The PDK used here is IHP SG13G2 with a modified .lib file: the timing, capacitance and power values were changed, while the .lef, .gds and wire RC files are unchanged. All results below are for the modified .lib, and differ from what the original PDK gives.

File: src/rtl/arith_pkg.sv
// arith_pkg: definitions shared by the board ALU arithmetic blocks.
//   DEFAULT_WIDTH   default operand width of the divider
//   LED_ALL_ON/OFF  LEDR patterns for the error and normal cases
//   div_state_e     divider FSM states. FIXUP exists only when
//                   RESTORING_DIVIDER_SIGNED_EN is defined.
package arith_pkg;

  localparam int         DEFAULT_WIDTH = 4;
  localparam logic [9:0] LED_ALL_ON    = 10'h3FF;
  localparam logic [9:0] LED_ALL_OFF   = 10'h000;

`ifdef RESTORING_DIVIDER_SIGNED_EN
  typedef enum logic [1:0] {IDLE, RUN, DONE, FIXUP} div_state_e;
`else
  typedef enum logic [1:0] {IDLE, RUN, DONE} div_state_e;
`endif

endpackage

File: src/rtl/div_step.sv
// div_step: one combinational restoring-division step.
//   p_in   partial remainder before the step (always < y)
//   y      divisor
//   bit_in next dividend bit, MSB first
//   p_out  partial remainder after the step
//   q_bit  quotient bit produced by this step
module div_step #(
  parameter int WIDTH = 4
) (
  input  logic [WIDTH-1:0] p_in,
  input  logic [WIDTH-1:0] y,
  input  logic             bit_in,
  output logic [WIDTH-1:0] p_out,
  output logic             q_bit
);

  // Before the shift P < Y holds, so the shifted value fits in WIDTH+1
  // bits. The stored remainder therefore needs only WIDTH bits.
  logic [WIDTH:0] shifted;
  logic [WIDTH:0] trial;

  always_comb begin
    shifted = {p_in, bit_in};
    trial   = shifted - {1'b0, y};
    // A clear top bit means the trial difference did not go negative.
    q_bit   = ~trial[WIDTH];
    p_out   = q_bit ? trial[WIDTH-1:0] : shifted[WIDTH-1:0];
  end

endmodule

File: src/rtl/restoring_divider.sv
// restoring_divider: sequential restoring divider for the board ALU.
// It produces one quotient bit per clock behind a start/busy/done handshake.
//   CLOCK_50  clock, rising edge
//   reset     synchronous active-high reset
//   X, Y      dividend / divisor, sampled when a start is accepted
//   start     level-sampled request; ignored while a division is in flight
//   busy      high while iterating
//   done      one-cycle pulse when out/LEDR become valid
//   out       {remainder, quotient}, held until the next result
//   LEDR      all ones on divide-by-zero (or signed overflow), else zeros
// Optional: define RESTORING_DIVIDER_SIGNED_EN for two's-complement operands.
// That build adds one FIXUP cycle that restores the result signs.
module restoring_divider
  import arith_pkg::*;
#(
  parameter int WIDTH = DEFAULT_WIDTH  // must be >= 2
) (
  input  logic               CLOCK_50,
  input  logic               reset,
  input  logic [WIDTH-1:0]   X,
  input  logic [WIDTH-1:0]   Y,
  input  logic               start,
  output logic               busy,
  output logic               done,
  output logic [2*WIDTH-1:0] out,
  output logic [9:0]         LEDR
);

  localparam int CW = (WIDTH > 1) ? $clog2(WIDTH) : 1;

  div_state_e         state_q, state_d;
  // dvd_q shifts dividend bits out at the MSB and quotient bits in at the
  // LSB. After WIDTH steps it holds the quotient.
  logic [WIDTH-1:0]   dvd_q, dvd_d;
  logic [WIDTH-1:0]   y_q, y_d;
  logic [WIDTH-1:0]   p_q, p_d;
  logic [CW-1:0]      cnt_q, cnt_d;
  logic [2*WIDTH-1:0] out_q, out_d;
  logic [9:0]         ledr_q, ledr_d;
  logic               done_q, done_d;
  logic               busy_q, busy_d;
`ifdef RESTORING_DIVIDER_SIGNED_EN
  logic               qneg_q, qneg_d;
  logic               rneg_q, rneg_d;
  logic               ovf_q, ovf_d;
  logic [WIDTH-1:0]   x_mag, y_mag;
`endif

  logic [WIDTH-1:0]   step_p;
  logic               step_q;
  logic [WIDTH-1:0]   dvd_next;

  div_step #(.WIDTH(WIDTH)) u_step (
    .p_in  (p_q),
    .y     (y_q),
    .bit_in(dvd_q[WIDTH-1]),
    .p_out (step_p),
    .q_bit (step_q)
  );

  assign dvd_next = {dvd_q[WIDTH-2:0], step_q};

  always_comb begin
    // NOTE: every *_d gets a default first, so no path through the case
    // leaves a signal unassigned and no latch is inferred.
    state_d = state_q;
    dvd_d   = dvd_q;
    y_d     = y_q;
    p_d     = p_q;
    cnt_d   = cnt_q;
    out_d   = out_q;
    ledr_d  = ledr_q;
    done_d  = 1'b0;
    busy_d  = busy_q;
`ifdef RESTORING_DIVIDER_SIGNED_EN
    qneg_d  = qneg_q;
    rneg_d  = rneg_q;
    ovf_d   = ovf_q;
    x_mag   = X[WIDTH-1] ? WIDTH'(-X) : X;
    y_mag   = Y[WIDTH-1] ? WIDTH'(-Y) : Y;
`endif

    unique case (state_q)
      IDLE, DONE: begin
        if (start) begin
          ledr_d = LED_ALL_OFF;
          if (Y == '0) begin
            // Divide-by-zero finishes immediately with a fixed result.
            state_d = DONE;
            out_d   = {X, {WIDTH{1'b1}}};
            ledr_d  = LED_ALL_ON;
            done_d  = 1'b1;
            busy_d  = 1'b0;
          end else begin
            state_d = RUN;
            p_d     = '0;
            cnt_d   = CW'(WIDTH - 1);
            busy_d  = 1'b1;
`ifdef RESTORING_DIVIDER_SIGNED_EN
            dvd_d   = x_mag;
            y_d     = y_mag;
            qneg_d  = X[WIDTH-1] ^ Y[WIDTH-1];
            rneg_d  = X[WIDTH-1];
            ovf_d   = (X == {1'b1, {(WIDTH-1){1'b0}}}) && (Y == {WIDTH{1'b1}});
`else
            dvd_d   = X;
            y_d     = Y;
`endif
          end
        end
      end

      RUN: begin
        p_d   = step_p;
        dvd_d = dvd_next;
        if (cnt_q == '0) begin
`ifdef RESTORING_DIVIDER_SIGNED_EN
          // Keep busy through the sign fix-up cycle.
          state_d = FIXUP;
`else
          state_d = DONE;
          busy_d  = 1'b0;
          done_d  = 1'b1;
          out_d   = {step_p, dvd_next};
`endif
        end else begin
          cnt_d = cnt_q - 1'b1;
        end
      end

`ifdef RESTORING_DIVIDER_SIGNED_EN
      FIXUP: begin
        // The quotient magnitude of MIN / -1 is 2^(WIDTH-1). Left
        // unnegated, it reads back as MIN, which is the overflow result.
        state_d = DONE;
        busy_d  = 1'b0;
        done_d  = 1'b1;
        out_d   = {rneg_q ? WIDTH'(-p_q) : p_q,
                   qneg_q ? WIDTH'(-dvd_q) : dvd_q};
        ledr_d  = ovf_q ? LED_ALL_ON : LED_ALL_OFF;
      end
`endif

      default: begin
        state_d = IDLE;
        busy_d  = 1'b0;
      end
    endcase
  end

  always_ff @(posedge CLOCK_50) begin
    // NOTE: state uses non-blocking assignments, so all flops update
    // together from values sampled before the edge.
    if (reset) begin
      state_q <= IDLE;
      dvd_q   <= '0;
      y_q     <= '0;
      p_q     <= '0;
      cnt_q   <= '0;
      out_q   <= '0;
      ledr_q  <= LED_ALL_OFF;
      done_q  <= 1'b0;
      busy_q  <= 1'b0;
`ifdef RESTORING_DIVIDER_SIGNED_EN
      qneg_q  <= 1'b0;
      rneg_q  <= 1'b0;
      ovf_q   <= 1'b0;
`endif
    end else begin
      state_q <= state_d;
      dvd_q   <= dvd_d;
      y_q     <= y_d;
      p_q     <= p_d;
      cnt_q   <= cnt_d;
      out_q   <= out_d;
      ledr_q  <= ledr_d;
      done_q  <= done_d;
      busy_q  <= busy_d;
`ifdef RESTORING_DIVIDER_SIGNED_EN
      qneg_q  <= qneg_d;
      rneg_q  <= rneg_d;
      ovf_q   <= ovf_d;
`endif
    end
  end

  assign busy = busy_q;
  assign done = done_q;
  assign out  = out_q;
  assign LEDR = ledr_q;

endmodule

File: config.mk
export PLATFORM = ihp-sg13g2
export DESIGN_NAME = restoring_divider
export DESIGN_NICKNAME = d
export VERILOG_FILES = /design/src/rtl/arith_pkg.sv /design/src/rtl/div_step.sv /design/src/rtl/restoring_divider.sv
export SDC_FILE = /design/constraint.sdc
export NUM_CORES = 1
export LEC_CHECK = 0
export ABC_AREA = 1
export BUFFER_PORTS_ARGS = -buffer_cell sg13g2_buf_2
export CAP_MARGIN = 20
export CORE_UTILIZATION = 45
export DETAILED_ROUTE_END_ITERATION = 7
export GPL_TIMING_DRIVEN = 1
export LIB_FILES = /design/modified/sg13g2_stdcell_typ_1p20V_25C.lib
export PLACE_DENSITY = 0.72
export SLEW_MARGIN = 20
export SYNTH_ARGS = -nofsm -noshare
export SYNTH_HDL_FRONTEND = slang
export SYNTH_SLANG_ARGS = --single-unit
File: constraint.sdc
create_clock -name CLOCK_50 -period 1.9 [get_ports CLOCK_50]
set_input_delay 0.57 -clock CLOCK_50 [delete_from_list [all_inputs] [get_ports CLOCK_50]]
set_output_delay 0.57 -clock CLOCK_50 [all_outputs]
set_load 0.05 [all_outputs]
File: ihp-sg13g2_excerpts/config.mk
# Some lines of ihp-sg13g2/config.mk
# A value set with ?= is a default, which the design's own settings replace.
export DONT_USE_CELLS += \
sg13g2_lgcp_1 \
sg13g2_sighold \
sg13g2_slgcp_1 \
sg13g2_dfrbp_2
export CORE_MARGIN ?= 17.5
export PLACE_DENSITY ?= 0.65
export MIN_ROUTING_LAYER    ?= Metal2
export MAX_ROUTING_LAYER    ?= Metal5
File: ihp-sg13g2_excerpts/tech.lef
# Some lines of ihp-sg13g2/lef/sg13g2_tech.lef
LAYER Metal2
  TYPE ROUTING ;
  DIRECTION VERTICAL ;
  PITCH 0.48 ;
  WIDTH 0.20 ;
END Metal2
LAYER Metal3
  TYPE ROUTING ;
  DIRECTION HORIZONTAL ;
  PITCH 0.42 ;
  WIDTH 0.20 ;
END Metal3
LAYER Metal4
  TYPE ROUTING ;
  DIRECTION VERTICAL ;
  PITCH 0.48 ;
  WIDTH 0.20 ;
END Metal4
LAYER Metal5
  TYPE ROUTING ;
  DIRECTION HORIZONTAL ;
  PITCH 0.42 ;
  WIDTH 0.20 ;
END Metal5
# Some lines of ihp-sg13g2/lef/sg13g2_stdcell.lef
SITE CoreSite
  CLASS CORE ;
  SIZE 0.48 BY 3.78 ;
END CoreSite
File: ihp-sg13g2_excerpts/setRC.tcl
# Some lines of ihp-sg13g2/setRC.tcl
# kohm/um and pF/um, for estimates until the routed wires are extracted.
set_layer_rc -layer Metal2 -resistance 2.53519E-03 -capacitance 1.69121E-04
set_layer_rc -layer Metal3 -resistance 1.54329E-03 -capacitance 1.82832E-04
set_layer_rc -layer Metal4 -resistance 6.31424E-04 -capacitance 1.66454E-04
set_layer_rc -layer Metal5 -resistance 6.84051E-04 -capacitance 8.57431E-05
set_wire_rc -signal -resistance 2.07259E-03 -capacitance 1.73072E-04
set_wire_rc -clock -resistance 2.48603E-03 -capacitance 1.44812E-04
File: ihp-sg13g2_excerpts/modified/cells.lib
/* modified .lib: these are not the original PDK's values */
/* An excerpt, not the whole library; the values are the modified ones that the flow read. It holds,
   for a selection of cell families, the type with the most total area after synthesis. Some cells
   of the worst setup path after layout are included. Some of that path's arcs have their delay
   table, with only the index points near the path's slews and loads. Of an arc's conditions, only
   those that set its delay on the path are kept. Further tables are examples, with their first few
   index points only. Other cells, attributes and tables are omitted. */
/* /design/modified/sg13g2_stdcell_typ_1p20V_25C.lib (modified) */
library (sg13g2_stdcell_typ_1p20V_25C) {
  delay_model : table_lookup;
  capacitive_load_unit (1,pf);
  leakage_power_unit : "1pW";
  time_unit : "1ns";
  voltage_unit : "1V";
  input_threshold_pct_fall : 50;
  input_threshold_pct_rise : 50;
  nom_voltage : 1.2;
  output_threshold_pct_fall : 50;
  output_threshold_pct_rise : 50;
  slew_lower_threshold_pct_fall : 20;
  slew_lower_threshold_pct_rise : 20;
  slew_upper_threshold_pct_fall : 80;
  slew_upper_threshold_pct_rise : 80;
  power_lut_template (POWER_7x7ds1) {
    variable_1 : input_transition_time;
    variable_2 : total_output_net_capacitance;
  }
  lu_table_template (TIMING_DELAY_7x7ds1) {
    variable_1 : input_net_transition;
    variable_2 : total_output_net_capacitance;
  }
  power_lut_template (passive_POWER_7x1ds1) {
    variable_1 : input_transition_time;
  }
  cell (sg13g2_a21o_1) {
    area : 12.7008;
    cell_leakage_power : 139.3;
    pin (X) {
      direction : "output";
      function : "((A1*A2)+B1)";
      max_capacitance : 0.3;
      timing () {
        related_pin : "B1";
        timing_sense : positive_unate;
        timing_type : combinational;
        when : "(A1 * !A2)";
        cell_fall (TIMING_DELAY_7x7ds1) {
          index_1 ("0.0186, 0.0966");
          index_2 ("0.001, 0.0234");
          values ( \
            "0.069408, 0.11916", \
            "0.0943635, 0.144402" \
          );
        }
      }
    }
    pin (A1) {
      direction : "input";
      capacitance : 0.00315239;
      rise_capacitance : 0.00314358;
      fall_capacitance : 0.00316122;
    }
    pin (A2) {
      direction : "input";
      capacitance : 0.00325651;
      rise_capacitance : 0.00330761;
      fall_capacitance : 0.0032054;
    }
    pin (B1) {
      direction : "input";
      capacitance : 0.00305269;
      rise_capacitance : 0.00312731;
      fall_capacitance : 0.00297808;
    }
  }
  cell (sg13g2_buf_1) {
    area : 7.2576;
    cell_leakage_power : 119.142;
    pin (X) {
      direction : "output";
      function : "A";
      max_capacitance : 0.3;
      timing () {
        related_pin : "A";
        timing_sense : positive_unate;
        timing_type : combinational;
        cell_rise (TIMING_DELAY_7x7ds1) {
          index_1 ("0.0186, 0.0966");
          index_2 ("0.0234, 0.039");
          values ( \
            "0.0818736, 0.112813", \
            "0.105952, 0.136941" \
          );
        }
      }
    }
    pin (A) {
      direction : "input";
      capacitance : 0.00208232;
      rise_capacitance : 0.00210931;
      fall_capacitance : 0.00205533;
    }
  }
  cell (sg13g2_buf_2) {
    area : 9.072;
    pin (X) {
      direction : "output";
      function : "A";
      max_capacitance : 0.6;
      timing () {
        related_pin : "A";
        timing_sense : positive_unate;
        timing_type : combinational;
        cell_fall (TIMING_DELAY_7x7ds1) {
          index_1 ("0.0186, 0.0966, 0.174");
          index_2 ("0.001, 0.0468, 0.078");
          values ( \
            "0.0433439, 0.0870233, 0.111971", \
            "0.0691034, 0.113706, 0.138714", \
            "0.0860392, 0.131994, 0.157111" \
          );
        }
      }
    }
    pin (A) {
      direction : "input";
      capacitance : 0.00240972;
      rise_capacitance : 0.00244996;
      fall_capacitance : 0.00236948;
    }
  }
  cell (sg13g2_dfrbpq_1) {
    area : 48.9888;
    cell_leakage_power : 316.52;
    pin (Q) {
      direction : "output";
      function : "IQ";
      max_capacitance : 0.3;
      timing () {
        related_pin : "CLK";
        timing_sense : non_unate;
        timing_type : rising_edge;
        cell_rise (TIMING_DELAY_7x7ds1) {
          index_1 ("0.0186, 0.0966, 0.174");
          index_2 ("0.001, 0.0234, 0.039");
          values ( \
            "0.135991, 0.192754, 0.230439", \
            "0.168678, 0.225941, 0.263727", \
            "0.19101, 0.248168, 0.285944" \
          );
        }
      }
    }
    pin (CLK) {
      direction : "input";
      capacitance : 0.00362828;
      rise_capacitance : 0.00388985;
      fall_capacitance : 0.00332312;
      internal_power () {
        rise_power (passive_POWER_7x1ds1) {
          index_1 ("0.0186, 0.0966, 0.174");
          values ( \
            "0.00850604, 0.00820859, 0.00822891" \
          );
        }
      }
    }
    pin (D) {
      direction : "input";
      capacitance : 0.0018597;
      rise_capacitance : 0.00184648;
      fall_capacitance : 0.00187293;
    }
    pin (RESET_B) {
      direction : "input";
      capacitance : 0.00666352;
      rise_capacitance : 0.00667653;
      fall_capacitance : 0.00665268;
    }
    ff (IQ,IQN) {
      clear : "RESET_B'";
      clocked_on : "CLK";
      next_state : "D";
    }
  }
  cell (sg13g2_inv_1) {
    area : 5.4432;
    cell_leakage_power : 76.8639;
    pin (Y) {
      direction : "output";
      function : "!(A)";
      max_capacitance : 0.3;
      timing () {
        related_pin : "A";
        timing_sense : negative_unate;
        timing_type : combinational;
        cell_rise (TIMING_DELAY_7x7ds1) {
          index_1 ("0.0186, 0.0966");
          index_2 ("0.001, 0.0234");
          values ( \
            "0.0234438, 0.0967825", \
            "0.0454101, 0.145212" \
          );
        }
      }
      internal_power () {
        related_pin : "A";
        rise_power (POWER_7x7ds1) {
          index_1 ("0.0186, 0.0966, 0.174");
          index_2 ("0.001, 0.0234, 0.039");
          values ( \
            "0.000850287, 0.00109342, 0.00109007", \
            "0.000850035, 0.000958076, 0.00100101", \
            "0.000952784, 0.000926884, 0.000952818" \
          );
        }
      }
    }
    pin (A) {
      direction : "input";
      capacitance : 0.00255203;
      rise_capacitance : 0.00259809;
      fall_capacitance : 0.00250598;
    }
  }
  cell (sg13g2_nand2_1) {
    area : 7.2576;
    cell_leakage_power : 74.746;
    pin (Y) {
      direction : "output";
      function : "!(A*B)";
      max_capacitance : 0.3;
      timing () {
        related_pin : "A";
        timing_sense : negative_unate;
        timing_type : combinational;
        cell_rise (TIMING_DELAY_7x7ds1) {
          index_1 ("0.0186, 0.0966, 0.174");
          index_2 ("0.0234, 0.039");
          values ( \
            "0.0512476, 0.0767566", \
            "0.0764127, 0.102832", \
            "0.0963517, 0.125926" \
          );
        }
      }
      internal_power () {
        related_pin : "B";
        rise_power (POWER_7x7ds1) {
          index_1 ("0.0186, 0.0966, 0.174");
          index_2 ("0.001, 0.0234");
          values ( \
            "0.00120843, 0.00129983", \
            "0.00111393, 0.0012155", \
            "0.001186, 0.0011773" \
          );
        }
      }
    }
    pin (A) {
      direction : "input";
      capacitance : 0.0032611;
      rise_capacitance : 0.00330823;
      fall_capacitance : 0.00321397;
    }
    pin (B) {
      direction : "input";
      capacitance : 0.00336528;
      rise_capacitance : 0.00349851;
      fall_capacitance : 0.00323203;
    }
  }
  cell (sg13g2_nor2_1) {
    area : 7.2576;
    cell_leakage_power : 72.1434;
    pin (Y) {
      direction : "output";
      function : "!(A+B)";
      max_capacitance : 0.3;
      timing () {
        related_pin : "A";
        timing_sense : negative_unate;
        timing_type : combinational;
        cell_rise (TIMING_DELAY_7x7ds1) {
          index_1 ("0.0186, 0.0966");
          index_2 ("0.001, 0.0234, 0.039");
          values ( \
            "0.0474011, 0.195396, 0.296846", \
            "0.07414, 0.230565, 0.332357" \
          );
        }
      }
    }
    pin (A) {
      direction : "input";
      capacitance : 0.00301027;
      rise_capacitance : 0.00298206;
      fall_capacitance : 0.00303849;
    }
    pin (B) {
      direction : "input";
      capacitance : 0.00288987;
      rise_capacitance : 0.00296284;
      fall_capacitance : 0.00281689;
    }
  }
  cell (sg13g2_o21ai_1) {
    area : 9.072;
    cell_leakage_power : 119.042;
    pin (Y) {
      direction : "output";
      function : "!((A1+A2)*B1)";
      max_capacitance : 0.3;
      timing () {
        related_pin : "A2";
        timing_sense : negative_unate;
        timing_type : combinational;
        cell_fall (TIMING_DELAY_7x7ds1) {
          index_1 ("0.0966, 0.174, 0.3294");
          index_2 ("0.001, 0.0234");
          values ( \
            "0.060063, 0.161991", \
            "0.0722604, 0.189746", \
            "0.0866897, 0.234441" \
          );
        }
      }
    }
    pin (A1) {
      direction : "input";
      capacitance : 0.00374242;
      rise_capacitance : 0.00384524;
      fall_capacitance : 0.0036396;
    }
    pin (A2) {
      direction : "input";
      capacitance : 0.00370807;
      rise_capacitance : 0.00391557;
      fall_capacitance : 0.00350056;
    }
    pin (B1) {
      direction : "input";
      capacitance : 0.00356269;
      rise_capacitance : 0.00366258;
      fall_capacitance : 0.0034628;
    }
  }
  cell (sg13g2_or2_2) {
    area : 10.8864;
    cell_leakage_power : 220.236;
    pin (X) {
      direction : "output";
      function : "(A+B)";
      max_capacitance : 0.6;
      timing () {
        related_pin : "A";
        timing_sense : positive_unate;
        timing_type : combinational;
        cell_rise (TIMING_DELAY_7x7ds1) {
          index_1 ("0.0186, 0.0966, 0.174");
          index_2 ("0.001, 0.0468, 0.078");
          values ( \
            "0.0585881, 0.121605, 0.16002", \
            "0.0951474, 0.15884, 0.197241", \
            "0.120122, 0.1857, 0.224037" \
          );
        }
      }
    }
    pin (A) {
      direction : "input";
      capacitance : 0.00221048;
      rise_capacitance : 0.00219993;
      fall_capacitance : 0.00222104;
    }
    pin (B) {
      direction : "input";
      capacitance : 0.00205527;
      rise_capacitance : 0.00210243;
      fall_capacitance : 0.0020081;
    }
  }
  cell (sg13g2_tiehi) {
    area : 7.2576;
    cell_leakage_power : 73.7439;
    pin (L_HI) {
      direction : "output";
      function : "1";
    }
  }
  cell (sg13g2_xnor2_1) {
    area : 14.5152;
    cell_leakage_power : 157.761;
    pin (Y) {
      direction : "output";
      function : "!(A^B)";
      max_capacitance : 0.3;
      timing () {
        related_pin : "A";
        timing_sense : non_unate;
        timing_type : combinational;
        cell_rise (TIMING_DELAY_7x7ds1) {
          index_1 ("0.0186, 0.0966, 0.174");
          index_2 ("0.001, 0.0234");
          values ( \
            "0.0462367, 0.158453", \
            "0.0696471, 0.185796", \
            "0.0841901, 0.209412" \
          );
        }
      }
    }
    pin (A) {
      direction : "input";
      capacitance : 0.00618397;
      rise_capacitance : 0.00622048;
      fall_capacitance : 0.00614746;
    }
    pin (B) {
      direction : "input";
      capacitance : 0.00559714;
      rise_capacitance : 0.00562057;
      fall_capacitance : 0.00557371;
    }
  }
}
Results with the modified .lib:
## Use of the excerpt's cells after synthesis

Cells by type:

| library cell | count | area of all instances (µm²) |
|---|---|---|
| dfrbpq_1 | 26 | 1273.7 |
| nand2_1 | 47 | 341.1 |
| inv_1 | 27 | 147.0 |
| o21ai_1 | 12 | 108.9 |
| buf_1 | 10 | 72.6 |
| a21o_1 | 4 | 50.8 |
| xnor2_1 | 2 | 29.0 |
| nor2_1 | 3 | 21.8 |
| or2_2 | 2 | 21.8 |
| buf_2 | 1 | 9.1 |
| tiehi | 1 | 7.3 |
| types not in the excerpt (11) | 72 | 738.5 |
| total | 207 | 2821.4 |

## Cell delays on the worst setup path of the routed design

With extracted wires. A load is pins plus wire; the timer also models wire resistance, so a delay can differ from the table's value at that load.

| launch | value |
|---|---|
| kind | input to register |
| input arrival | 0.5700 ns |

Arc by arc:

| library cell | timing arc | transitions | input wire delay (ns) | input transition (ns) | load (pF) | cell delay (ns) |
|---|---|---|---|---|---|---|
| buf_2 | A->X | fall->fall | 0.0000 | 0.0001 | 0.0030 | 0.0391 |
| inv_1 | A->Y | fall->rise | 0.0000 | 0.0127 | 0.0089 | 0.0470 |
| nand4_1 | D->Y | rise->fall | 0.0001 | 0.0473 | 0.0138 | 0.1146 |
| nand2b_1 | A_N->Y | fall->fall | 0.0002 | 0.1064 | 0.0038 | 0.0647 |
| nand2_1 | A->Y | fall->rise | 0.0000 | 0.0258 | 0.0329 | 0.0688 |
| buf_1 | A->X | rise->rise | 0.0006 | 0.0842 | 0.0368 | 0.1286 |
| o21ai_1 | A2->Y | rise->fall | 0.0004 | 0.1104 | 0.0039 | 0.0757 |
| a21o_1 | B1->X | fall->fall | 0.0000 | 0.0488 | 0.0058 | 0.0897 |
| inv_2 | A->Y | fall->rise | 0.0000 | 0.0268 | 0.0028 | 0.0254 |

| end of the path | value |
|---|---|
| data arrival time | 1.2249 ns |
| data required time | 1.9375 ns |
| setup slack | 0.7126 ns |

Results with the modified .lib:
==> out/metrics.csv <==
metric,value,unit
"leading cell types in the layout, fill and taps excluded","nand2_1, buf_2, inv_1",
TritonCTS sink count,26,
Arrival @ worst endpoint,1.22,ns
"Core Util, Final",55.4,%
WHS,0.252,ns
setup repair bufs after CTS,0,
Rows,20,
Final Skew,0.00494,ns
Hold WC Path Type,flip-flop to flip-flop,
"most common cell after layout, fill and taps aside",nand2_1,
final setup margin,0.713,ns
post-route clock period utilization,62.5,%
vias in the first global route,1309,
"Avg Cell Area, Syn",13.6,um2
Worst Setup SP,Y[3],
drt pass-1 iters,4,
number of vias per cell,4.81,
CP startpoint kind,input pin,
Routed WL,4.46,mm
gr usage total,5.11,%
Worst R2R End,out[0]$_SDFFE_PP0P_,
setup tns final,0,ns
DR vias,1264,
layout net count,274,
Final min period,1.19,ns
routed wire length on Metal4,80,um
main area contributors after synthesis,"dfrbpq_1, nand2_1, nand3_1, inv_1, nand2_2",
H-tree Lvls,2,
TritonCTS Buffers,5,
Yosys top cell area share,45.1,%
WL Metal2,2.52,mm
"Distinct cells, synth",22,
IO buf count,30,
sequential area share after synthesis,45.1,%
chip height,114,um
Reg2Reg Depth,9,
"Clk Latency, worst-skew pair",0.14,ns
Core Region,5950,um2
first-pass GRT wire length,7.34,mm
RSZ-0062 raised after global routing,false,
final hold vios,0,
required time of the critical path,1.94,ns
status,"finished, final reports clean",
register clock-pin slew on the reported worst setup and hold paths,0.04,ns
VDD IR max,2.54,mV
"Cell Area, Synth",2820,um2
HP Start,out[1]$_SDFFE_PP0P_,
crit end category,flip-flop,
number of DRC markers in iteration 0,27,
hold buffer count at cts,0,
power density over cell area,331,nW/um2
Detail Placement HPWL,3.64,mm
# IOs,31,
CTS tree,done,
reg2reg setup slack,1.00,ns
pin count of the biggest net entering global routing,9,
synthesized flop and latch total,26,
Slew HR,94.4,%
clk buf depth,2,
max-fanout violation count,0,
ANT cells,0,
yosys warns,1,
Pwr Total,1.09,mW
Mapped Cells,207,
Die Wd,114,um
GP Congestion,0.498,
Hold Path End,out[1]$_SDFFE_PP0P_,
initial antenna violation count,0,
Die ar.,13000,um2
Layout area overhead,16.9,%
hold path depth,2,
# Max-Cap Violations,0,
f_max,0.842,GHz
clock tree root buffer cell,buf_4,
Setup WS pre-CTS,0.581,ns
P_leak,209,nW
Synth area leader,dfrbpq_1,
grt ovf,0,
post-route ant nets,0,
R2R Path Start,state_q[1]$_SDFFE_PP0P_,
"Setup violations, final",0,
Worst Max-Slew Pin Slew,0.139,ns
# DRC,0,
Crit Path Max Fanout,8,
Routed WL per cell,17.0,um
post_cts resized,0,
Max Slew Vio Count,0,
Initial Util,47.4,%
layout cell share with drive strength beyond 1,27.4,%
Routed Metal3 length,1.87,mm
Well Taps,0,
WS Path Type,input pin to flip-flop,
-- synthesized netlist by cell type --
master    instances
a21o_1            4
a21oi_1           4
buf_1            10
buf_2             1
buf_8             2
dfrbpq_1         26
inv_1            27
inv_2            11
inv_4             6
nand2_1          47
nand2_2          13
nand2b_1          5
nand2b_2          3
nand3_1          19
nand3b_1          4
nand4_1           4
nor2_1            3
o21ai_1          12
or2_2             2
or3_1             1
tiehi             1
xnor2_1           2
-- power by group --
part / switching, mW / internal, mW
Clock: 0.132 / 0.0909
Combinational: 0.177 / 0.0535
Sequential: 0.0216 / 0.616
Total: 0.331 / 0.760
-- per-layer routing --
metal	vias to the layer above	track usage, %	part of all wire [%]
Metal5	-	0	0
Metal1	732	-	-
Metal4	0	0	1.8
Metal2	521	13.1	56
Metal3	11	7.91	42
-- stage by stage --
step / instance area [um2] / std cells
after global routing: 3300 / 263
after detailed placement: 3200 / 256
final: 3300 / 263
after global placement: 3200 / 256
after CTS: 3300 / 263
after floorplan: 3000 / 232
-- area by class of cell --
| type | count | area [um2] |
|---|---|---|
| Timing Repair Buffer | 37 | 323 |
| Clock buffer | 7 | 102 |
| Tie cell | 26 | 189 |
| Sequential cell | 26 | 1270 |
| Fill cell | 363 | 2650 |
| Multi-Input combinational cell | 123 | 1120 |
| Inverter | 44 | 292 |
-- critical path, cell delays in order --
cell and delay [ns]:
buf_2 0.04, inv_1 0.05, nand4_1 0.11, nand2b_1 0.06
nand2_1 0.07, buf_1 0.13, o21ai_1 0.08, a21o_1 0.09
inv_2 0.03
-- worst max-delay path by stage --
stage | endpoint | slack (ns) | depth (start not counted)
after global placement | out[0]$_SDFFE_PP0P_ | 0.61 | 9
after CTS | out[0]$_SDFFE_PP0P_ | 0.72 | 9
after floorplan | out[0]$_SDFFE_PP0P_ | 0.78 | 8
after detailed placement | out[0]$_SDFFE_PP0P_ | 0.58 | 9
final | out[0]$_SDFFE_PP0P_ | 0.71 | 9
after global routing | out[0]$_SDFFE_PP0P_ | 0.65 | 9
-- sequential cells by signal, indices dropped and copies added (netlist names), 2 cells and up --
signal	cells
cnt_q	2
dvd_q	4
out	8
p_q	4
y_q	4
-- logic make-up (layout without fill, tap and decap cells) --
logic type / count (synthesis) / count (layout) / synth area share, %
simple gates: 101 / 101 / 31.7
xor+xnor: 2 / 2 / 1.03
buf+inv: 57 / 88 / 14.9
compound gates: 20 / 20 / 6.95
flops: 26 / 26 / 45.1
other cells: 1 / 26 / 0.257
Note: power is estimated with default switching activity, not from simulation.
